The PDK used here is ASAP7 with modified .lib files: the timing, capacitance and power values were changed, while the .lef, .gds and wire RC files are unchanged. All results below are for the modified .lib, and differ from what the original PDK gives.

--- config.mk ---
export PLATFORM = asap7
export DESIGN_NAME = uart_rx_fifo_flat
export DESIGN_NICKNAME = d
export VERILOG_FILES = /design/src/rtl/uart_rx_fifo_if.sv /design/src/rtl/uart_rx_fifo.sv /design/src/flat_wrapper.sv
export SDC_FILE = /design/constraint.sdc
export NUM_CORES = 1
export LEC_CHECK = 0
export ABC_CLOCK_PERIOD_IN_PS = 934
export BUFFER_PORTS_ARGS = -buffer_cell BUFx2_ASAP7_75t_R
export CAP_MARGIN = 20
export CELL_PAD_IN_SITES_DETAIL_PLACEMENT = 0
export CELL_PAD_IN_SITES_GLOBAL_PLACEMENT = 1
export CORE_MARGIN = 1.5
export CORE_UTILIZATION = 50
export CORNER = WC
export CTS_CLUSTER_SIZE = 16
export DETAILED_ROUTE_END_ITERATION = 12
export PLACE_DENSITY = 0.79
export SLEW_MARGIN = 10
export SYNTH_ARGS = -nofsm -noshare
export SYNTH_HDL_FRONTEND = slang
export SYNTH_SLANG_ARGS = --single-unit
export WC_NLDM_LIB_FILES = /design/modified/asap7sc7p5t_AO_RVT_SS_nldm_211120.lib /design/modified/asap7sc7p5t_INVBUF_RVT_SS_nldm_220122.lib /design/modified/asap7sc7p5t_OA_RVT_SS_nldm_211120.lib /design/modified/asap7sc7p5t_SIMPLE_RVT_SS_nldm_211120.lib /design/modified/asap7sc7p5t_SEQ_RVT_SS_nldm_220123.lib
--- constraint.sdc ---
# times in ps, capacitances in fF
create_clock -name PCLK -period 934 [get_ports PCLK]
set_clock_uncertainty 5 [all_clocks]
set_input_delay 233.5 -clock PCLK [delete_from_list [all_inputs] [get_ports PCLK]]
set_output_delay 233.5 -clock PCLK [all_outputs]
set_load 10 [all_outputs]
--- src/rtl/uart_rx_fifo_if.sv ---
// uart_rx_fifo_if: receiver/register-file handshake and status bundle for the UART receive FIFO
interface uart_rx_fifo_if #(
   parameter int DEPTH      = 16,
   parameter int DATA_WIDTH = 8
);
   logic                         push;
   logic [DATA_WIDTH+2:0]        push_d;
   logic                         pop;
   logic [DATA_WIDTH+2:0]        pop_d;
   logic                         empty;
   logic                         full;
   logic [$clog2(DEPTH):0]       level;
   logic                         overrun;
   logic                         trigger;
   logic                         timeout;
   logic                         error;

   modport master (
      output push, push_d, pop,
      input  pop_d, empty, full, level, overrun, trigger, timeout, error
   );

   modport slave (
      input  push, push_d, pop,
      output pop_d, empty, full, level, overrun, trigger, timeout, error
   );
endinterface

--- src/rtl/uart_rx_fifo.sv ---
// uart_rx_fifo: parametrised UART receive FIFO with trigger, overrun, error and timeout tracking
// Entries are {bi, fe, pe, d}; ena=0 collapses the FIFO to a single overwriteable 16450 holding register.
module uart_rx_fifo #(
   parameter int DEPTH      = 16,
   parameter int DATA_WIDTH = 8
) (
   input  logic          PCLK,
   input  logic          PRESETn,
   input  logic          clr,
   input  logic          ena,
   input  logic [1:0]    trigger_lvl,
   input  logic          char_tick,
   uart_rx_fifo_if.slave bus
);
   localparam int AW = $clog2(DEPTH);
   localparam int LW = AW + 1;
   localparam int EW = DATA_WIDTH + 3;

   logic [EW-1:0] mem [DEPTH];
   logic [AW-1:0] wptr, rptr;
   logic [LW-1:0] cnt, err_cnt, cap, thr;
   logic [2:0]    to_cnt;
   logic          ena_q, ovr_q;
   logic          flush, is_empty, is_full, ow, wr, rd, in_flag, head_flag;
   logic [EW-1:0] head;

   always_comb begin
      flush     = clr | (ena ^ ena_q);
      cap       = ena ? LW'(DEPTH) : LW'(1);
      is_empty  = cnt == '0;
      is_full   = cnt == cap;
      head      = mem[rptr];
      head_flag = |head[EW-1:DATA_WIDTH];
      in_flag   = |bus.push_d[EW-1:DATA_WIDTH];
      ow        = bus.push & is_full & ~ena;
      wr        = bus.push & (~is_full | (ena & bus.pop));
      rd        = bus.pop & ~is_empty & ~ow;
      thr       = trigger_lvl == 2'd0 ? LW'(1) :
                  trigger_lvl == 2'd1 ? LW'(DEPTH/4) :
                  trigger_lvl == 2'd2 ? LW'(DEPTH/2) : LW'(DEPTH-2);
   end

   always_ff @(posedge PCLK or negedge PRESETn) begin
      if (!PRESETn) begin
         wptr    <= '0;
         rptr    <= '0;
         cnt     <= '0;
         err_cnt <= '0;
         to_cnt  <= '0;
         ena_q   <= 1'b0;
         ovr_q   <= 1'b0;
      end else begin
         ena_q <= ena;
         ovr_q <= ~flush & bus.push & is_full & ~(ena & bus.pop);
         if (flush) begin
            wptr    <= '0;
            rptr    <= '0;
            cnt     <= '0;
            err_cnt <= '0;
            to_cnt  <= '0;
         end else begin
            if (wr) wptr <= wptr + 1'b1;
            if (rd) rptr <= rptr + 1'b1;
            cnt     <= cnt + LW'(wr) - LW'(rd);
            // a 16450 overwrite replaces the only entry, so its flags alone define the count
            err_cnt <= ow ? LW'(in_flag) : err_cnt + LW'(wr & in_flag) - LW'(rd & head_flag);
            to_cnt  <= (bus.push | bus.pop | is_empty) ? 3'd0 :
                       (char_tick && to_cnt != 3'd4) ? to_cnt + 3'd1 : to_cnt;
         end
      end
   end

   always_ff @(posedge PCLK)
      if (!flush && (wr || ow)) mem[ow ? rptr : wptr] <= bus.push_d;

   assign bus.pop_d   = is_empty ? '0 : head;
   assign bus.empty   = is_empty;
   assign bus.full    = is_full;
   assign bus.level   = cnt;
   assign bus.overrun = ovr_q;
   assign bus.trigger = ena ? (cnt >= thr) : ~is_empty;
   assign bus.timeout = (to_cnt == 3'd4) & ~is_empty & ena;
   assign bus.error   = |err_cnt;
endmodule

--- src/flat_wrapper.sv ---
// flat-port wrapper written by rule: the top's interface ports become plain ports
module uart_rx_fifo_flat 
#(
   parameter int DEPTH      = 16,
   parameter int DATA_WIDTH = 8
)
  (PCLK, PRESETn, clr, ena, trigger_lvl, char_tick, bus_push, bus_push_d, bus_pop, bus_pop_d, bus_empty, bus_full, bus_level, bus_overrun, bus_trigger, bus_timeout, bus_error);
  uart_rx_fifo_if #(.DEPTH(DEPTH), .DATA_WIDTH(DATA_WIDTH)) bus_i ();
  input  logic PCLK;
  input  logic PRESETn;
  input  logic clr;
  input  logic ena;
  input  logic [1:0] trigger_lvl;
  input  logic char_tick;
  input wire logic [$bits(bus_i.push)-1:0] bus_push;
  input wire logic [$bits(bus_i.push_d)-1:0] bus_push_d;
  input wire logic [$bits(bus_i.pop)-1:0] bus_pop;
  output wire logic [$bits(bus_i.pop_d)-1:0] bus_pop_d;
  output wire logic [$bits(bus_i.empty)-1:0] bus_empty;
  output wire logic [$bits(bus_i.full)-1:0] bus_full;
  output wire logic [$bits(bus_i.level)-1:0] bus_level;
  output wire logic [$bits(bus_i.overrun)-1:0] bus_overrun;
  output wire logic [$bits(bus_i.trigger)-1:0] bus_trigger;
  output wire logic [$bits(bus_i.timeout)-1:0] bus_timeout;
  output wire logic [$bits(bus_i.error)-1:0] bus_error;
  assign bus_i.push = bus_push;
  assign bus_i.push_d = bus_push_d;
  assign bus_i.pop = bus_pop;
  assign bus_pop_d = bus_i.pop_d;
  assign bus_empty = bus_i.empty;
  assign bus_full = bus_i.full;
  assign bus_level = bus_i.level;
  assign bus_overrun = bus_i.overrun;
  assign bus_trigger = bus_i.trigger;
  assign bus_timeout = bus_i.timeout;
  assign bus_error = bus_i.error;
  uart_rx_fifo #(.DEPTH(DEPTH), .DATA_WIDTH(DATA_WIDTH)) u_core (.PCLK(PCLK), .PRESETn(PRESETn), .clr(clr), .ena(ena), .trigger_lvl(trigger_lvl), .char_tick(char_tick), .bus(bus_i));
endmodule
--- asap7_excerpts/config.mk ---
# Some lines of asap7/config.mk
# The design's config.mk overrides what is set with ?=.
export DONT_USE_CELLS          = *x1p*_ASAP7* *xp*_ASAP7*
export DONT_USE_CELLS          += SDF* ICG*
export IO_PLACER_H             ?= M4
export IO_PLACER_V             ?= M5
export MIN_ROUTING_LAYER       ?= M2
export MIN_CLK_ROUTING_LAYER   ?= M4
export MAX_ROUTING_LAYER       ?= M7
--- asap7_excerpts/tech.lef ---
# Some lines of asap7/lef/asap7_tech_1x_201209.lef
LAYER M1
  TYPE ROUTING ;
  DIRECTION VERTICAL ;
  PITCH 0.036 ;
  WIDTH 0.018 ;
END M1
LAYER M2
  TYPE ROUTING ;
  DIRECTION HORIZONTAL ;
  WIDTH 0.018 ;
  PITCH 0.045 0.036 ;
END M2
LAYER M3
  TYPE ROUTING ;
  DIRECTION VERTICAL ;
  PITCH 0.036 ;
  WIDTH 0.018 ;
END M3
LAYER M4
  TYPE ROUTING ;
  DIRECTION HORIZONTAL ;
  PITCH 0.048 ;
  WIDTH 0.024 ;
END M4
LAYER M5
  TYPE ROUTING ;
  DIRECTION VERTICAL ;
  PITCH 0.048 ;
  WIDTH 0.024 ;
END M5
LAYER M6
  TYPE ROUTING ;
  DIRECTION HORIZONTAL ;
  PITCH 0.064 ;
  WIDTH 0.032 ;
END M6
LAYER M7
  TYPE ROUTING ;
  DIRECTION VERTICAL ;
  PITCH 0.064 ;
  WIDTH 0.032 ;
  TYPE ROUTING ;
  DIRECTION VERTICAL ;
END M7
# Some lines of asap7/lef/asap7sc7p5t_28_R_1x_220121a.lef
SITE asap7sc7p5t
  CLASS CORE ;
  SIZE 0.054 BY 0.270 ;
END asap7sc7p5t
--- asap7_excerpts/setRC.tcl ---
# Some lines of asap7/setRC.tcl
# Resistance in kohm and capacitance in fF, per um of wire. Final timing uses extracted values instead.
set_layer_rc -layer M2 -resistance 4.62311E-02 -capacitance 1.84542E-01
set_layer_rc -layer M3 -resistance 3.63251E-02 -capacitance 1.53955E-01
set_layer_rc -layer M4 -resistance 2.03083E-02 -capacitance 1.89434E-01
set_layer_rc -layer M5 -resistance 1.93005E-02 -capacitance 1.71593E-01
set_layer_rc -layer M6 -resistance 1.18619E-02 -capacitance 1.76146E-01
set_layer_rc -layer M7 -resistance 1.25311E-02 -capacitance 1.47030E-01
set_wire_rc -signal -resistance 3.23151E-02 -capacitance 1.73323E-01
set_wire_rc -clock -resistance 5.13971E-02 -capacitance 1.44549E-01
--- asap7_excerpts/modified/cells.lib ---
/* Modified .lib (not the original ASAP7 values) */
/* Excerpt of the modified library that the flow read. Cells: for some kinds of gate, the type with
   the most total area after synthesis of run 1. It also covers part of the worst setup path after
   synthesis of run 1. Some of that path's arcs have their delay table, with only the index points
   near the path's slews and loads. Of an arc's conditions, only those that set its delay on the
   path are kept. The other tables are samples, cut to their first index points. All files have the
   units and conditions of the first. Other cells, attributes and tables are omitted. */
/* /design/modified/asap7sc7p5t_AO_RVT_SS_nldm_211120.lib (modified) */
library (asap7sc7p5t_AO_RVT_SS_nldm_211120) {
  delay_model : table_lookup;
  capacitive_load_unit (1,ff);
  leakage_power_unit : "1pW";
  time_unit : "1ps";
  voltage_unit : "1V";
  nom_voltage : 0.63;
  lu_table_template (delay_template_7x7_x1) {
    variable_1 : input_net_transition;
    variable_2 : total_output_net_capacitance;
  }
  power_lut_template (power_template_7x7_x1) {
    variable_1 : input_transition_time;
    variable_2 : total_output_net_capacitance;
  }
  cell (AO21x1_ASAP7_75t_R) {
    area : 0.08748;
    leakage_power () {
      value : 2010.42;
    }
    pin (Y) {
      direction : output;
      function : "(A1 * A2) + (B)";
      timing () {
        related_pin : "B";
        timing_sense : positive_unate;
        timing_type : combinational;
        when : "(!A1 * A2)";
        cell_rise (delay_template_7x7_x1) {
          index_1 ("10, 20");
          index_2 ("0.72, 1.44");
          values ( \
            "19.7631, 24.2965", \
            "23.0033, 27.5327" \
          );
        }
      }
      internal_power () {
        related_pin : "B";
        when : "(!A1 * !A2)";
        rise_power (power_template_7x7_x1) {
          index_1 ("5, 10, 20");
          index_2 ("0.72, 1.44");
          values ( \
            "0.121374, 0.125356", \
            "0.117858, 0.121994", \
            "0.111394, 0.115053" \
          );
        }
      }
    }
    pin (A1) {
      direction : input;
      capacitance : 0.746034;
      rise_capacitance : 0.746034;
      fall_capacitance : 0.735237;
    }
    pin (A2) {
      direction : input;
      capacitance : 0.765965;
      rise_capacitance : 0.76562;
      fall_capacitance : 0.765965;
    }
    pin (B) {
      direction : input;
      capacitance : 0.767254;
      rise_capacitance : 0.761744;
      fall_capacitance : 0.767254;
    }
  }
}
/* /design/modified/asap7sc7p5t_INVBUF_RVT_SS_nldm_220122.lib (modified) */
library (asap7sc7p5t_INVBUF_RVT_SS_nldm_211120) {
  lu_table_template (delay_template_7x7_x1) {
    variable_1 : input_net_transition;
    variable_2 : total_output_net_capacitance;
  }
  cell (BUFx2_ASAP7_75t_R) {
    area : 0.0729;
    leakage_power () {
      value : 2508.25;
    }
    pin (Y) {
      direction : output;
      function : "A";
      timing () {
        related_pin : "A";
        timing_sense : positive_unate;
        timing_type : combinational;
        cell_rise (delay_template_7x7_x1) {
          index_1 ("20, 40, 80");
          index_2 ("5.76, 11.52, 23.04");
          values ( \
            "44.3915, 62.8947, 99.5257", \
            "51.1577, 69.5778, 106.218", \
            "61.5204, 80.0704, 116.59" \
          );
        }
      }
    }
    pin (A) {
      direction : input;
      capacitance : 0.73949;
      rise_capacitance : 0.73949;
      fall_capacitance : 0.739308;
    }
  }
  cell (INVx1_ASAP7_75t_R) {
    area : 0.04374;
    leakage_power () {
      value : 763.731;
    }
    pin (Y) {
      direction : output;
      function : "!A";
      timing () {
        related_pin : "A";
        timing_sense : negative_unate;
        timing_type : combinational;
        cell_rise (delay_template_7x7_x1) {
          index_1 ("5, 10, 20");
          index_2 ("0.72, 1.44");
          values ( \
            "9.53859, 14.0384", \
            "11.2373, 15.7681", \
            "14.6016, 19.2276" \
          );
        }
      }
    }
    pin (A) {
      direction : input;
      capacitance : 0.590341;
      rise_capacitance : 0.590341;
      fall_capacitance : 0.589674;
    }
  }
}
/* /design/modified/asap7sc7p5t_OA_RVT_SS_nldm_211120.lib (modified) */
library (asap7sc7p5t_OA_RVT_SS_nldm_211120) {
  lu_table_template (delay_template_7x7_x1) {
    variable_1 : input_net_transition;
    variable_2 : total_output_net_capacitance;
  }
  cell (OA211x2_ASAP7_75t_R) {
    area : 0.11664;
    leakage_power () {
      value : 1705.99;
    }
    pin (Y) {
      direction : output;
      function : "(A1 * B * C) + (A2 * B * C)";
      timing () {
        related_pin : "A2";
        timing_sense : positive_unate;
        timing_type : combinational;
        cell_fall (delay_template_7x7_x1) {
          index_1 ("20, 40");
          index_2 ("1.44, 2.88");
          values ( \
            "52.4528, 58.554", \
            "58.2497, 64.3504" \
          );
        }
      }
    }
    pin (A1) {
      direction : input;
      capacitance : 0.678777;
      rise_capacitance : 0.675081;
      fall_capacitance : 0.678777;
    }
    pin (A2) {
      direction : input;
      capacitance : 0.722105;
      rise_capacitance : 0.722105;
      fall_capacitance : 0.72143;
    }
    pin (B) {
      direction : input;
      capacitance : 0.547413;
      rise_capacitance : 0.547413;
      fall_capacitance : 0.539902;
    }
    pin (C) {
      direction : input;
      capacitance : 0.562734;
      rise_capacitance : 0.562734;
      fall_capacitance : 0.552404;
    }
  }
  cell (OA21x2_ASAP7_75t_R) {
    area : 0.10206;
    pin (Y) {
      direction : output;
      function : "(A1 * B) + (A2 * B)";
      timing () {
        related_pin : "A1";
        timing_sense : positive_unate;
        timing_type : combinational;
        cell_fall (delay_template_7x7_x1) {
          index_1 ("20, 40, 80");
          index_2 ("5.76, 11.52");
          values ( \
            "53.8744, 69.0198", \
            "58.593, 73.675", \
            "66.7817, 82.0701" \
          );
        }
      }
    }
    pin (A1) {
      direction : input;
      capacitance : 0.769508;
      rise_capacitance : 0.762496;
      fall_capacitance : 0.769508;
    }
    pin (A2) {
      direction : input;
      capacitance : 0.814386;
      rise_capacitance : 0.814386;
      fall_capacitance : 0.813217;
    }
    pin (B) {
      direction : input;
      capacitance : 0.797412;
      rise_capacitance : 0.797412;
      fall_capacitance : 0.78832;
    }
  }
}
/* /design/modified/asap7sc7p5t_SIMPLE_RVT_SS_nldm_211120.lib (modified) */
library (asap7sc7p5t_SIMPLE_RVT_SS_nldm_211120) {
  lu_table_template (delay_template_7x7_x1) {
    variable_1 : input_net_transition;
    variable_2 : total_output_net_capacitance;
  }
  power_lut_template (power_template_7x7_x1) {
    variable_1 : input_transition_time;
    variable_2 : total_output_net_capacitance;
  }
  cell (AND2x2_ASAP7_75t_R) {
    area : 0.08748;
    leakage_power () {
      value : 3094.09;
    }
    pin (Y) {
      direction : output;
      function : "(A * B)";
      timing () {
        related_pin : "B";
        timing_sense : positive_unate;
        timing_type : combinational;
        cell_rise (delay_template_7x7_x1) {
          index_1 ("80, 160");
          index_2 ("1.44, 2.88");
          values ( \
            "55.6239, 62.3054", \
            "70.1916, 77.1431" \
          );
        }
      }
    }
    pin (A) {
      direction : input;
      capacitance : 0.460921;
      rise_capacitance : 0.460921;
      fall_capacitance : 0.450269;
    }
    pin (B) {
      direction : input;
      capacitance : 0.5051;
      rise_capacitance : 0.504585;
      fall_capacitance : 0.5051;
    }
  }
  cell (FAx1_ASAP7_75t_R) {
    area : 0.20412;
    leakage_power () {
      value : 2270.52;
    }
    pin (CON) {
      direction : output;
      function : "(!A * !B) + (!A * !CI) + (!B * !CI)";
      timing () {
        related_pin : "A";
        timing_sense : negative_unate;
        timing_type : combinational;
        cell_rise (delay_template_7x7_x1) {
          index_1 ("5, 10");
          index_2 ("0.72, 1.44, 2.88");
          values ( \
            "26.4119, 34.8614, 51.6183", \
            "27.9547, 36.43, 53.2271" \
          );
        }
      }
    }
    pin (SN) {
      direction : output;
      function : "(A * B * !CI) + (A * !B * CI) + (!A * B * CI) + (!A * !B * !CI)";
    }
    pin (A) {
      direction : input;
      capacitance : 2.18585;
      rise_capacitance : 2.18585;
      fall_capacitance : 2.18156;
    }
    pin (B) {
      direction : input;
      capacitance : 2.3917;
      rise_capacitance : 2.39038;
      fall_capacitance : 2.3917;
    }
    pin (CI) {
      direction : input;
      capacitance : 1.81493;
      rise_capacitance : 1.80895;
      fall_capacitance : 1.81493;
    }
  }
  cell (NAND2x1_ASAP7_75t_R) {
    area : 0.08748;
    leakage_power () {
      value : 642.537;
    }
    pin (Y) {
      direction : output;
      function : "(!A) + (!B)";
      timing () {
        related_pin : "A";
        timing_sense : negative_unate;
        timing_type : combinational;
        cell_rise (delay_template_7x7_x1) {
          index_1 ("5, 10");
          index_2 ("0.72, 1.44, 2.88");
          values ( \
            "12.3789, 16.3041, 23.989", \
            "13.7386, 17.6975, 25.4143" \
          );
        }
      }
    }
    pin (A) {
      direction : input;
      capacitance : 1.3966;
      rise_capacitance : 1.3966;
      fall_capacitance : 1.34755;
    }
    pin (B) {
      direction : input;
      capacitance : 1.39591;
      rise_capacitance : 1.39577;
      fall_capacitance : 1.39591;
    }
  }
  cell (NOR2x1_ASAP7_75t_R) {
    area : 0.08748;
    leakage_power () {
      value : 1690.66;
    }
    pin (Y) {
      direction : output;
      function : "(!A * !B)";
      timing () {
        related_pin : "A";
        timing_sense : negative_unate;
        timing_type : combinational;
        cell_rise (delay_template_7x7_x1) {
          index_1 ("5, 10, 20");
          index_2 ("0.72, 1.44");
          values ( \
            "14.7814, 19.7105", \
            "16.5114, 21.4771", \
            "19.5063, 24.5091" \
          );
        }
      }
      internal_power () {
        related_pin : "B";
        rise_power (power_template_7x7_x1) {
          index_1 ("5, 10, 20");
          index_2 ("0.72, 1.44");
          values ( \
            "0.279338, 0.283404", \
            "0.271849, 0.276725", \
            "0.265807, 0.269774" \
          );
        }
      }
    }
    pin (A) {
      direction : input;
      capacitance : 1.12825;
      rise_capacitance : 1.09571;
      fall_capacitance : 1.12825;
    }
    pin (B) {
      direction : input;
      capacitance : 1.14678;
      rise_capacitance : 1.14678;
      fall_capacitance : 1.14472;
    }
  }
  cell (OR3x1_ASAP7_75t_R) {
    area : 0.08748;
    leakage_power () {
      value : 1454.11;
    }
    pin (Y) {
      direction : output;
      function : "(A) + (B) + (C)";
      timing () {
        related_pin : "A";
        timing_sense : positive_unate;
        timing_type : combinational;
        cell_rise (delay_template_7x7_x1) {
          index_1 ("5, 10, 20");
          index_2 ("0.72, 1.44, 2.88");
          values ( \
            "15.0156, 18.8196, 26.1089", \
            "16.3769, 20.1996, 27.5232", \
            "19.0916, 22.894, 30.1344" \
          );
        }
      }
    }
    pin (A) {
      direction : input;
      capacitance : 0.565654;
      rise_capacitance : 0.565654;
      fall_capacitance : 0.564892;
    }
    pin (B) {
      direction : input;
      capacitance : 0.52623;
      rise_capacitance : 0.519438;
      fall_capacitance : 0.52623;
    }
    pin (C) {
      direction : input;
      capacitance : 0.526767;
      rise_capacitance : 0.517565;
      fall_capacitance : 0.526767;
    }
  }
  cell (TIEHIx1_ASAP7_75t_R) {
    area : 0.04374;
    leakage_power () {
      value : 0.812534;
    }
    pin (H) {
      direction : output;
      function : "1";
    }
  }
  cell (XNOR2x2_ASAP7_75t_R) {
    area : 0.16038;
    leakage_power () {
      value : 2164.77;
    }
    pin (Y) {
      direction : output;
      function : "(A * B) + (!A * !B)";
      timing () {
        related_pin : "A";
        timing_sense : positive_unate;
        timing_type : combinational;
        when : "B";
        cell_rise (delay_template_7x7_x1) {
          index_1 ("5, 10");
          index_2 ("1.44, 2.88, 5.76");
          values ( \
            "29.9701, 35.5011, 45.0577", \
            "31.2139, 36.7468, 46.3043" \
          );
        }
      }
    }
    pin (A) {
      direction : input;
      capacitance : 1.12774;
      rise_capacitance : 1.12672;
      fall_capacitance : 1.12774;
    }
    pin (B) {
      direction : input;
      capacitance : 1.07349;
      rise_capacitance : 1.07349;
      fall_capacitance : 0.96706;
    }
  }
}
/* /design/modified/asap7sc7p5t_SEQ_RVT_SS_nldm_220123.lib (modified) */
library (asap7sc7p5t_SEQ_RVT_SS_nldm_220123) {
  lu_table_template (delay_template_7x7) {
    variable_1 : input_net_transition;
    variable_2 : total_output_net_capacitance;
  }
  power_lut_template (passive_power_template_7x1) {
    variable_1 : input_transition_time;
  }
  cell (DFFASRHQNx1_ASAP7_75t_R) {
    area : 0.37908;
    pin (QN) {
      direction : output;
      function : "IQN";
      timing () {
        related_pin : "CLK";
        timing_sense : non_unate;
        timing_type : rising_edge;
        cell_rise (delay_template_7x7) {
          index_1 ("5, 10, 20");
          index_2 ("1.44, 2.88");
          values ( \
            "97.744, 113.519", \
            "99.9164, 115.686", \
            "104.276, 120.048" \
          );
        }
      }
    }
    pin (CLK) {
      direction : input;
      capacitance : 0.520778;
      rise_capacitance : 0.520778;
      fall_capacitance : 0.520075;
    }
    pin (D) {
      direction : input;
      capacitance : 0.633373;
      rise_capacitance : 0.633373;
      fall_capacitance : 0.626032;
    }
    pin (RESETN) {
      direction : input;
      capacitance : 0.84483;
      rise_capacitance : 0.84483;
      fall_capacitance : 0.841279;
    }
    pin (SETN) {
      direction : input;
      capacitance : 1.23169;
      rise_capacitance : 1.23169;
      fall_capacitance : 1.23108;
    }
    ff (IQN,IQNN) {
      clear : "!SETN";
      clocked_on : "CLK";
      next_state : "!D";
      preset : "!RESETN";
    }
  }
  cell (DFFHQNx1_ASAP7_75t_R) {
    area : 0.2916;
    leakage_power () {
      value : 2550.07;
    }
    pin (QN) {
      direction : output;
      function : "IQN";
    }
    pin (CLK) {
      direction : input;
      capacitance : 0.535966;
      rise_capacitance : 0.53588;
      fall_capacitance : 0.535966;
      internal_power () {
        when : "(!D * !QN)";
        fall_power (passive_power_template_7x1) {
          index_1 ("5, 10, 20");
          values ( \
            "0.722083, 0.718718, 0.712163" \
          );
        }
      }
    }
    pin (D) {
      direction : input;
      capacitance : 0.629671;
      rise_capacitance : 0.629671;
      fall_capacitance : 0.622388;
    }
    ff (IQN,IQNN) {
      clocked_on : "CLK";
      next_state : "!D";
    }
  }
}
(results with the modified .lib)
# The excerpt's cells in the synthesized netlist of run 1
# synth_cell_usage
cell_type	n	total_area_um2
DFFHQNx1	176	51.322
AO21x1	215	18.808
NOR2x1	157	13.734
DFFASRHQNx1	23	8.719
OA211x2	57	6.648
NAND2x1	70	6.124
OA21x2	54	5.511
AND2x2	58	5.074
BUFx2	54	3.937
INVx1	76	3.324
OR3x1	30	2.624
XNOR2x2	9	1.443
FAx1	1	0.204
TIEHIx1	1	0.044
types not in the excerpt (25)	162	18.210
all cells	1143	145.727

# Cell delays on the worst setup path before layout of run 1
# Ideal clock, no wire load.
# synth_launch
path_type	register -> output
launch_clk_at_ps	0.0
# synth_path_arcs
cell_type	arc	edges	input_transition_ps	fanout	load_fF	arc_delay_ps
DFFASRHQNx1	CLK to QN	rise to rise	0.0	3	2.61	108.4
BUFx2	A to Y	rise to rise	68.3	10	10.26	73.0
BUFx2	A to Y	rise to rise	77.6	10	6.64	63.7
BUFx2	A to Y	rise to rise	53.0	10	13.07	77.9
AND2x2	B to Y	rise to rise	96.8	1	0.76	55.5
AO21x1	B to Y	rise to rise	19.6	1	1.31	26.6
OAI21x1	A2 to Y	rise to fall	24.4	1	0.72	15.8
OA211x2	A2 to Y	fall to fall	29.0	1	0.77	52.2
OA21x2	A1 to Y	fall to fall	21.1	1	10.00	65.3
# synth_capture
arrival_ps	538.4
required_ps	695.5
path_slack_ps	157.1

(results with the modified .lib)
==> results.yml, run 1 <==
run_status:
  outcome: "complete, but fails checks"
  violations: "negative setup slack"
synth:
  ys_ff_latch: 199
  synth_top_area_share: 0.3522
  yosys.cell_count.top_type: "AO21x1"
  synth_common_cells: "AO21x1, DFFHQNx1, NOR2x1, INVx1, NAND2x1"
  avgSynthCellArea_um2: 0.1275
  synthArstFlopShare: 0.1156
  syn_inst: 1143
  synth-main-ff-cell: "DFFHQNx1"
  synth_area_um2: 145.7
  seq_area_frac_synth: 0.4120
  synth.largest_area_cell: "DFFHQNx1"
  synth_warnings: 1
  synthTopCellsByArea: "DFFHQNx1, AO21x1, NOR2x1, DFFASRHQNx1, OA211x2"
  synth_cell_types: 39
grt:
  gr-total-overflow: 0
  grt_start_max_net_pins: 75
  first_global_vias: 8720
  grt_pass1_wl_mm: 4.571
  grt.total_usage: 0.08794
pwr:
  powerDensity_nw_per_um2: 4397
  vdd_ir_drop_max_mv: 2.180
  p_leak_nw: 2138
routing:
  via_count: 9810
  first_pass_iters: 4
  wl_per_cell_um: 2.290
  ant_nets: 0
  drc: 0
  m3_length_mm: 1.398
  routed_wl_mm: 2.954
  wl_m2_mm: 1.291
  wl_m4_um: 224
  drt_iter0_markers: 231
  via_per_inst: 7.605
setup_path:
  r2r_cells: 8
  worstSetupPathType: "register to output pin"
  timing.rr.start: "u_core.bus.level[2]$_DFF_PN0_"
  required_ps: 696
  crit_chain: "BUFx12 > OA211x2 > INVx1 > OA211x2 > OR3x1 > INVx1 > OA21x2 > BUFx2"
  crit_path_end_kind: "output pin"
  reg2reg_slack_ps: 206
  max_stage_delay_ps: 140
  cp-start-kind: "register"
  worstPathArrival_ps: 699
  worst-path-max-fanout: 74
  crit_end: "bus_pop_d[0]"
  crit_slowest_cell: "DFFASRHQNx1"
  rr_endpoint: "u_core.mem[11][4]$_DFFE_PP_"
  crit_start: "u_core.rptr[1]$_DFFE_PN0P_"
floorplanning:
  core-area_um2: 284.7
  die_h_um: 20.07
  die_area_um2: 402.9
  initial_core_util: 0.5118
  die_w_um: 20.07
  io_pins: 42
  rows: 62
timing:
  rsz0062_at_grt: "yes"
  relSlewSlack: 0.3274
  hold_violations: 0
  fmax_mhz: 1067
  max_slew.worst_pin.slew_ps: 215.2
  slew_viol_final: 0
  period_minus_slack_ps: 937.0
  fin_ws_ps: -2.996
  setup_viol: 1
  post-route-period-util: 1.003
clock_tree:
  root_buffer: "BUFx4"
  cts_buffers: 17
  ctsHtreeMaxLevel: 4
  cts.sinks: 199
  cts_tree: "done"
  clock_latency_ps: 151
  cts_hold_buf: 0
  clockBufferDepth: 2
  clk_pin_slew_worst_paths_ps: 33
finish:
  fin_cells: 1290
  synthToLayoutAreaGrowth_pct: 6.564
  seqCellArea_um2: 60.04
  fin_nets: 1174
  layout-drive-gt1-share: 0.2719
  fillers: 1558
  antennaDiodeCount: 0
  multiInputGateArea_um2: 74.59
placed_design:
  pre_cts_slack_ps: 126.7
  placedCellCount: 1256
  port_buffers: 41
  place_congestion: 0.5458
  dpl.hpwl_mm: 1.840
worst_hold_path:
  min_path_type: "input port to register"
flow_run:
  maxCapViolCount: 0
sequential cells by signal (all words and copies together), names as in the netlist:
register / flops
u_core.rptr: 4
u_core.ena_q: 1
u_core.mem: 176
u_core.bus.overrun: 1
u_core.bus.level: 5
u_core.to_cnt: 3
u_core.wptr: 4
u_core.err_cnt: 5
metrics by stage:
step	utilization	hold slack, ps	TNS (ps)	area, um2	total power, W
after CTS	0.5442	87.44	0	155.0	0.0006825
after global routing	0.5454	81.96	-15.60	155.3	0.0006955
after floorplan	-	99.66	0	146.7	0.0004876
after global placement	0.5161	101.5	0	147.0	0.0005035
final	0.5454	90.00	-2.996	155.3	0.0006829
after detailed placement	0.5161	101.4	0	147.0	0.0005035
power breakdown:
group,internal (W),switching [W],total (W),leakage [nW]
combinational,0.0000737,0.0000664,0.000142,1500
sequential,0.000340,0.0000125,0.000353,493
clock,0.0000870,0.000102,0.000189,143
total,0.000500,0.000180,0.000683,2140
kinds of logic after synthesis:
kind of cell               count (synthesis)  share of synthesized area
buffers and inverters                    165                    0.07624
AOI/OAI and AO/OA                        372                     0.2511
adders and majority gates                  1                   0.001401
and+or+nand+nor                          396                     0.2490
DFF                                      199                     0.4120
xor gates and xnor gates                   9                   0.009905
other                                      1                  0.0003002
worst min path at each step:
stage | startpoint | end | slack, ps | cells past startpoint
after floorplan | u_core.mem[5][0]$_DFFE_PP_ | u_core.mem[5][0]$_DFFE_PP_ | 100 | 2
after CTS | ena | u_core.ena_q$_DFF_PN0_ | 87 | 1
after global routing | ena | u_core.ena_q$_DFF_PN0_ | 82 | 1
final | ena | u_core.ena_q$_DFF_PN0_ | 90 | 1
after detailed placement | u_core.mem[5][0]$_DFFE_PP_ | u_core.mem[5][0]$_DFFE_PP_ | 101 | 2
after global placement | u_core.mem[7][8]$_DFFE_PP_ | u_core.mem[7][8]$_DFFE_PP_ | 102 | 2
area by class of cell:
type,count,share of cell area
clock buffer,19,0.02432
clock inverter,13,0.02507
inverter,78,0.02253
multi-input combinational,778,0.4803
sequential,199,0.3866
tap,124,0.02328
tie,23,0.006478
timing repair buffer,56,0.03136
cell usage in the layout, fill, tap and decap left out, types with 30 or more instances in the layout:
cell type,count
AND2x2,57
OA211x2,57
NOR2x1,157
AND3x1,30
OA21x2,54
AO21x1,215
NAND2x1,70
BUFx2,40
DFFHQNx1,176
OR3x1,30
INVx1,76
layer usage:
metal  vias to the layer above  GRT usage  part of all wire
M7                           -          0                 0
M6                           0          0                 0
M5                           0    0.01640             0.014
M4                          44    0.01874             0.076
M3                         424     0.1729              0.47
M2                        5517     0.2196              0.44
M1                        3825          -                 -
critical path, delay by kind of cell, from the launching register on:
kind | cells | cell delay, ps
buf+inv | 4 | 159
compound gates | 3 | 184
simple gates | 1 | 20
flops | 1 | 140
repair_timing:
item	CTS	global route
gates cloned	1	0
gates resized for setup	8	14
setup buffers	1	0
endpoints found under the setup margin	9	9
(Power assumes the default switching activity.)
==> run 2: changes to the inputs <==
--- a/config.mk
+++ b/config.mk
@@ -5,12 +5,12 @@
 export SDC_FILE = /design/constraint.sdc
 export NUM_CORES = 1
 export LEC_CHECK = 0
+export ABC_AREA = 1
 export ABC_CLOCK_PERIOD_IN_PS = 934
 export BUFFER_PORTS_ARGS = -buffer_cell BUFx2_ASAP7_75t_R
 export CAP_MARGIN = 20
 export CELL_PAD_IN_SITES_DETAIL_PLACEMENT = 0
 export CELL_PAD_IN_SITES_GLOBAL_PLACEMENT = 1
-export CORE_MARGIN = 1.5
 export CORE_UTILIZATION = 50
 export CORNER = WC
 export CTS_CLUSTER_SIZE = 16
(results with the modified .lib)
==> run 2 against run 1 <==
Compared with the run above:
- the run now ends clean
- flip-flop and latch count unchanged
- sequential power increased by 29%
- critical endpoint is now bus_pop_d[9]
- critical path type unchanged
- core utilization decreased by 1.2 points
- largest power group unchanged
==> results.yml, run 2 <==
timing:
  setup_tns_ps: 0
  setup_viol: 0
  fmax_mhz: 1092
  post-route-period-util: 0.9806
  slew_viol_final: 0
  max_slew.worst_pin.slew_ps: 229.6
  rsz0062_at_grt: "yes"
  relSlewSlack: 0.2824
  hold_violations: 0
  period_minus_slack_ps: 915.9
grt:
  first_global_vias: 8418
  grt_start_max_net_pins: 45
  gr-total-overflow: 0
  grt.total_usage: 0.09697
  grt_pass1_wl_mm: 4.449
placed_design:
  dpl.hpwl_mm: 1.853
  place_congestion: 0.5433
  port_buffers: 41
routing:
  ant_nets: 0
  via_per_inst: 7.157
  m3_length_mm: 1.332
  via_count: 9626
  routed_wl_mm: 2.883
  drt_iter0_markers: 263
  first_pass_iters: 4
  wl_per_cell_um: 2.143
  wl_m2_mm: 1.290
  wl_m4_um: 229
  drc: 0
floorplanning:
  rows: 63
  die_w_um: 19.26
  die_h_um: 19.26
  io_pins: 42
  core-area_um2: 293.0
  initial_core_util: 0.5081
  die_area_um2: 370.8
setup_path:
  crit_path_end_kind: "output pin"
  crit_slowest_cell: "DFFASRHQNx1"
  crit_start: "u_core.rptr[0]$_DFFE_PN0P_"
  required_ps: 696
  timing.rr.start: "u_core.bus.level[2]$_DFF_PN0_"
  worstSetupPathType: "register to output pin"
  worst-path-max-fanout: 44
  crit_top_cell: "NAND2x1"
  max_stage_delay_ps: 119
  crit_chain: "BUFx6f > BUFx6f > NAND2x1 > AND3x1 > OAI21x1 > NAND2x1 > NAND2x1 > NOR2x1 > BUFx2"
  r2r_cells: 13
  worstPathArrival_ps: 677
  cp-start-kind: "register"
clock_tree:
  cts_buffers: 17
  cts.sinks: 199
  clock_latency_ps: 150
  cts_hold_buf: 0
  cts_tree: "done"
  clk_pin_slew_worst_paths_ps: 32
  ctsHtreeMaxLevel: 4
  clockBufferDepth: 2
  root_buffer: "BUFx4"
synth:
  seq_area_frac_synth: 0.4033
  ys_ff_latch: 199
  synth_area_um2: 148.9
  synth-main-ff-cell: "DFFHQNx1"
  synth_top_area_share: 0.3447
  synth.largest_area_cell: "DFFHQNx1"
  yosys.cell_count.top_type: "DFFHQNx1"
  synth_common_cells: "DFFHQNx1, INVx1, OA21x2, NOR2x1, NAND2x1"
  syn_inst: 1184
  synthTopCellsByArea: "DFFHQNx1, OA21x2, NOR2x1, NAND2x1, AO21x1"
  synthArstFlopShare: 0.1156
  synth_warnings: 1
  avgSynthCellArea_um2: 0.1258
  synth_cell_types: 40
finish:
  layout_common_cells: "DFFHQNx1, INVx1, OA21x2"
  fillers: 1598
  fin_nets: 1229
  seqCellArea_um2: 60.04
  layout_commonest_cell: "DFFHQNx1"
  multiInputGateArea_um2: 72.01
  layout-drive-gt1-share: 0.2855
  largest_reg_flops: 176
  synthToLayoutAreaGrowth_pct: 5.043
  largest-register: "u_core.mem"
  antennaDiodeCount: 0
  fin_util: 0.5338
run_status:
  outcome: "completed"
worst_hold_path:
  min_path_type: "input port to register"
  hold_start: "ena"
  hold_path_depth: 1
flow_run:
  maxCapViolCount: 0
pwr:
  p_leak_nw: 2049
  vdd_ir_drop_max_mv: 2.537
  powerDensity_nw_per_um2: 6714
[run 2: kinds of logic after synthesis]
| logic type | synth area share |
|---|---|
| buf+inv | 0.1128 |
| other cells | 0.0002938 |
| fa+ha+maj | 0.002252 |
| simple gates | 0.2021 |
| flops | 0.4033 |
| xor+xnor | 0.007540 |
| compound gates | 0.2717 |
[run 2: metal layers]
| metal | global-route usage | vias up | part of all wire |
|---|---|---|---|
| M1 | - | 3840 | - |
| M2 | 0.2545 | 5352 | 0.45 |
| M3 | 0.1834 | 400 | 0.46 |
| M4 | 0.02029 | 34 | 0.079 |
| M5 | 0.01619 | 0 | 0.011 |
| M6 | 0 | 0 | 0 |
| M7 | 0 | - | 0 |
[run 2: through the flow]
step / hold slack [ps] / cells / setup slack, ps / total power [W] / instance area [um2]
finish: 91.44 / 1345 / 18.07 / 0.001050 / 156.4
detailed placement: 100.7 / 1314 / 117.4 / 0.0008673 / 149.7
floorplan: 98.76 / 1206 / 190.7 / 0.0008250 / 149.9
global placement: 100.5 / 1314 / 118.4 / 0.0008662 / 149.7
global route: 81.79 / 1345 / -5.286 / 0.001074 / 156.4
CTS: 88.01 / 1345 / 7.622 / 0.001052 / 156.3
[run 2: worst paths after layout]
| kind | to | slack (ps) |
|---|---|---|
| max reg2reg | u_core.mem[15][9]$_DFFE_PP_ | 176 |
| min reg2reg | u_core.mem[3][2]$_DFFE_PP_ | 101 |
| min | u_core.ena_q$_DFF_PN0_ | 91 |
| max in group asynchronous | u_core.rptr[3]$_DFFE_PN0P_ | 763 |
| min in group asynchronous | u_core.err_cnt[2]$_DFF_PN0_ | 98 |
| max | bus_pop_d[9] | 18 |
[run 2: repair_timing]
action / in CTS / in global routing
gates resized for setup: 5 / 7
setup buffers: 1 / 0
setup endpoints to repair: 11 / 10
[run 2: power breakdown]
part	switching, W	internal (W)	total, W
logic	0.000216	0.000181	0.000399
clock network	0.0000868	0.000107	0.000194
registers	0.0000252	0.000431	0.000457
[run 2: layout make-up]
cell class                 instances  area share
tie                               23    0.006432
inverter                         171     0.04922
clock buffer                      24     0.03393
tap                              126     0.02349
multi-input combinational        729      0.4604
timing repair buffer              67     0.03626
sequential                       199      0.3839
clock inverter                     6    0.006339
[run 2: worst max-delay path: cells and delay by family, from the launching register on]
kind | cells | cell delay, ps
AOI/OAI and AO/OA | 1 | 29
buffers and inverters | 3 | 161
DFF | 1 | 119
and+or+nand+nor | 5 | 183
==> run 3: changes to the inputs <==
--- a/config.mk
+++ b/config.mk
@@ -5,7 +5,6 @@
 export SDC_FILE = /design/constraint.sdc
 export NUM_CORES = 1
 export LEC_CHECK = 0
-export ABC_AREA = 1
 export ABC_CLOCK_PERIOD_IN_PS = 934
 export BUFFER_PORTS_ARGS = -buffer_cell BUFx2_ASAP7_75t_R
 export CAP_MARGIN = 20
(results with the modified .lib)
==> run 3 against run 2 <==
Compared with the run above:
- register-to-register slack gained 25 ps
- non-clock buffer count fell by 8
- final cell count is 3.9% lower
- first-iteration DRC count fell by 24%
- wire length increased by 2.2%
- global-route usage up 0.13 points
- sequential share of layout area about the same
- worst hold slack got worse by 1.4 ps
- clock-buffer cell count down 6
- core utilization rose by 1.6 points
- setup slack got worse by 12 ps
- critical path type unchanged
- via count is 1.4% higher
- critical endpoint is now bus_pop_d[0]
==> results.yml, run 3 (synthesized netlist as in run 1, its figures left out) <==
clock_tree:
  cts_buffers: 17
  cts_tree: "done"
  clock_latency_ps: 152
  clk_pin_slew_worst_paths_ps: 34
  root_buffer: "BUFx4"
  cts.sinks: 199
  cts_hold_buf: 0
  clockBufferDepth: 2
  ctsHtreeMaxLevel: 4
placed_design:
  place_congestion: 0.5507
  port_buffers: 41
  dpl.hpwl_mm: 1.799
setup_path:
  worst-path-max-fanout: 74
  crit_slowest_cell: "DFFASRHQNx1"
  crit_family: "compound AO/OA/AOI/OAI gates"
  cp_num_buf_inv: 2
  crit_path_end_kind: "output pin"
  reg2reg_slack_ps: 202
  crit_top_cell: "OA211x2"
  crit_chain: "BUFx8 > OA211x2 > OR3x1 > OA211x2 > OA21x2 > BUFx4f"
  cp-start-kind: "register"
  timing.rr.start: "u_core.bus.level[2]$_DFF_PN0_"
  worstSetupPathType: "register to output pin"
  required_ps: 696
  worstPathArrival_ps: 689
  crit_start: "u_core.rptr[1]$_DFFE_PN0P_"
  max_stage_delay_ps: 127
finish:
  layout_commonest_cell: "AO21x1"
  antennaDiodeCount: 0
  largest-register: "u_core.mem"
  fin_util: 0.5495
  fin_nets: 1177
  layout_common_cells: "AO21x1, DFFHQNx1, NOR2x1"
  synthToLayoutAreaGrowth_pct: 7.364
  layout-drive-gt1-share: 0.2763
  largest_reg_flops: 176
floorplanning:
  die_h_um: 19.07
  rows: 62
  die_area_um2: 363.7
  io_pins: 42
  initial_core_util: 0.5118
  core-area_um2: 284.7
  die_w_um: 19.07
routing:
  wl_m2_mm: 1.282
  wl_per_cell_um: 2.278
  wl_m4_um: 204
  drt_iter0_markers: 200
  first_pass_iters: 4
  routed_wl_mm: 2.945
  ant_nets: 0
  via_per_inst: 7.548
  routed.top_layer: "M5"
  m3_length_mm: 1.412
  drc: 0
  via_count: 9759
grt:
  grt.total_usage: 0.09826
  grt_pass1_wl_mm: 4.532
  first_global_vias: 8770
  gr-total-overflow: 0
  grt_start_max_net_pins: 75
timing:
  setup_viol: 0
  rsz0062_at_grt: "no"
  hold_ws_ps: 90.08
  period_minus_slack_ps: 927.9
  setup_tns_ps: 0
  slew_viol_final: 0
  fmax_mhz: 1078
  hold_violations: 0
  max_slew.worst_pin.slew_ps: 221.7
  post-route-period-util: 0.9935
  relSlewSlack: 0.3073
pwr:
  finalPower_w: 0.0006836
  powerDensity_nw_per_um2: 4369
  vdd_ir_drop_max_mv: 1.881
  p_leak_nw: 2214
worst_hold_path:
  min_path_type: "input port to register"
  hold_start: "ena"
flow_run:
  maxCapViolCount: 0
run_status:
  outcome: "completed"
run 3: repair_timing:
item / in CTS / in global routing
setup buffers: 3 / 1
cloned: 1 / 1
pin swaps: 0 / 9
gates resized for setup: 5 / 29
setup endpoints to repair: 8 / 8
run 3: per-stage QoR:
| stage | cell area [um2] | worst slack, ps | instances |
|---|---|---|---|
| after CTS | 155.0 | 0.4014 | 1291 |
| after detailed placement | 147.1 | 125.0 | 1255 |
| after global placement | 147.1 | 134.9 | 1255 |
| after floorplan | 146.7 | 157.1 | 1165 |
| final | 156.5 | 6.063 | 1293 |
| after global routing | 156.5 | 0.5127 | 1293 |
run 3: layout make-up:
class | count | area (um2)
fill | 1497 | 128.3
clock inverter | 14 | 3.630
tie | 23 | 1.006
multi-input combinational | 778 | 75.00
timing repair buffer | 59 | 6.036
inverter | 78 | 3.499
clock buffer | 18 | 3.630
tap | 124 | 3.616
sequential | 199 | 60.04
run 3: path summary, 6_finish.rpt:
| kind | endpoint | cells after the start |
|---|---|---|
| max | bus_pop_d[0] | 6 |
| min | u_core.ena_q$_DFF_PN0_ | 1 |
| max reg2reg | u_core.mem[1][3]$_DFFE_PP_ | 8 |
| min reg2reg | u_core.mem[7][10]$_DFFE_PP_ | 2 |
| max in group asynchronous | u_core.wptr[3]$_DFFE_PN0P_ | 1 |
| min in group asynchronous | u_core.bus.level[1]$_DFF_PN0_ | 1 |
run 3: metal layers:
layer  up-vias  global-route usage
M6           0                   0
M5           0             0.01962
M7           -                   0
M3         396              0.1955
M2        5488              0.2443
M4          44             0.01898
M1        3831                   -
run 3: where the power goes:
group / internal [W] / switching, W / leakage (nW)
combinational: 0.0000763 / 0.0000663 / 1580
sequential: 0.000340 / 0.0000127 / 493
clock: 0.0000848 / 0.000102 / 141
run 3: worst register-to-register path: stages (launching register included):
cell and delay, ps:
DFFASRHQNx1 158, AND3x1 65, INVx1 30, OR5x1 108, AOI21x1 38, AND3x4 82, AND2x2 138, NOR2x1 56
AO21x1 39
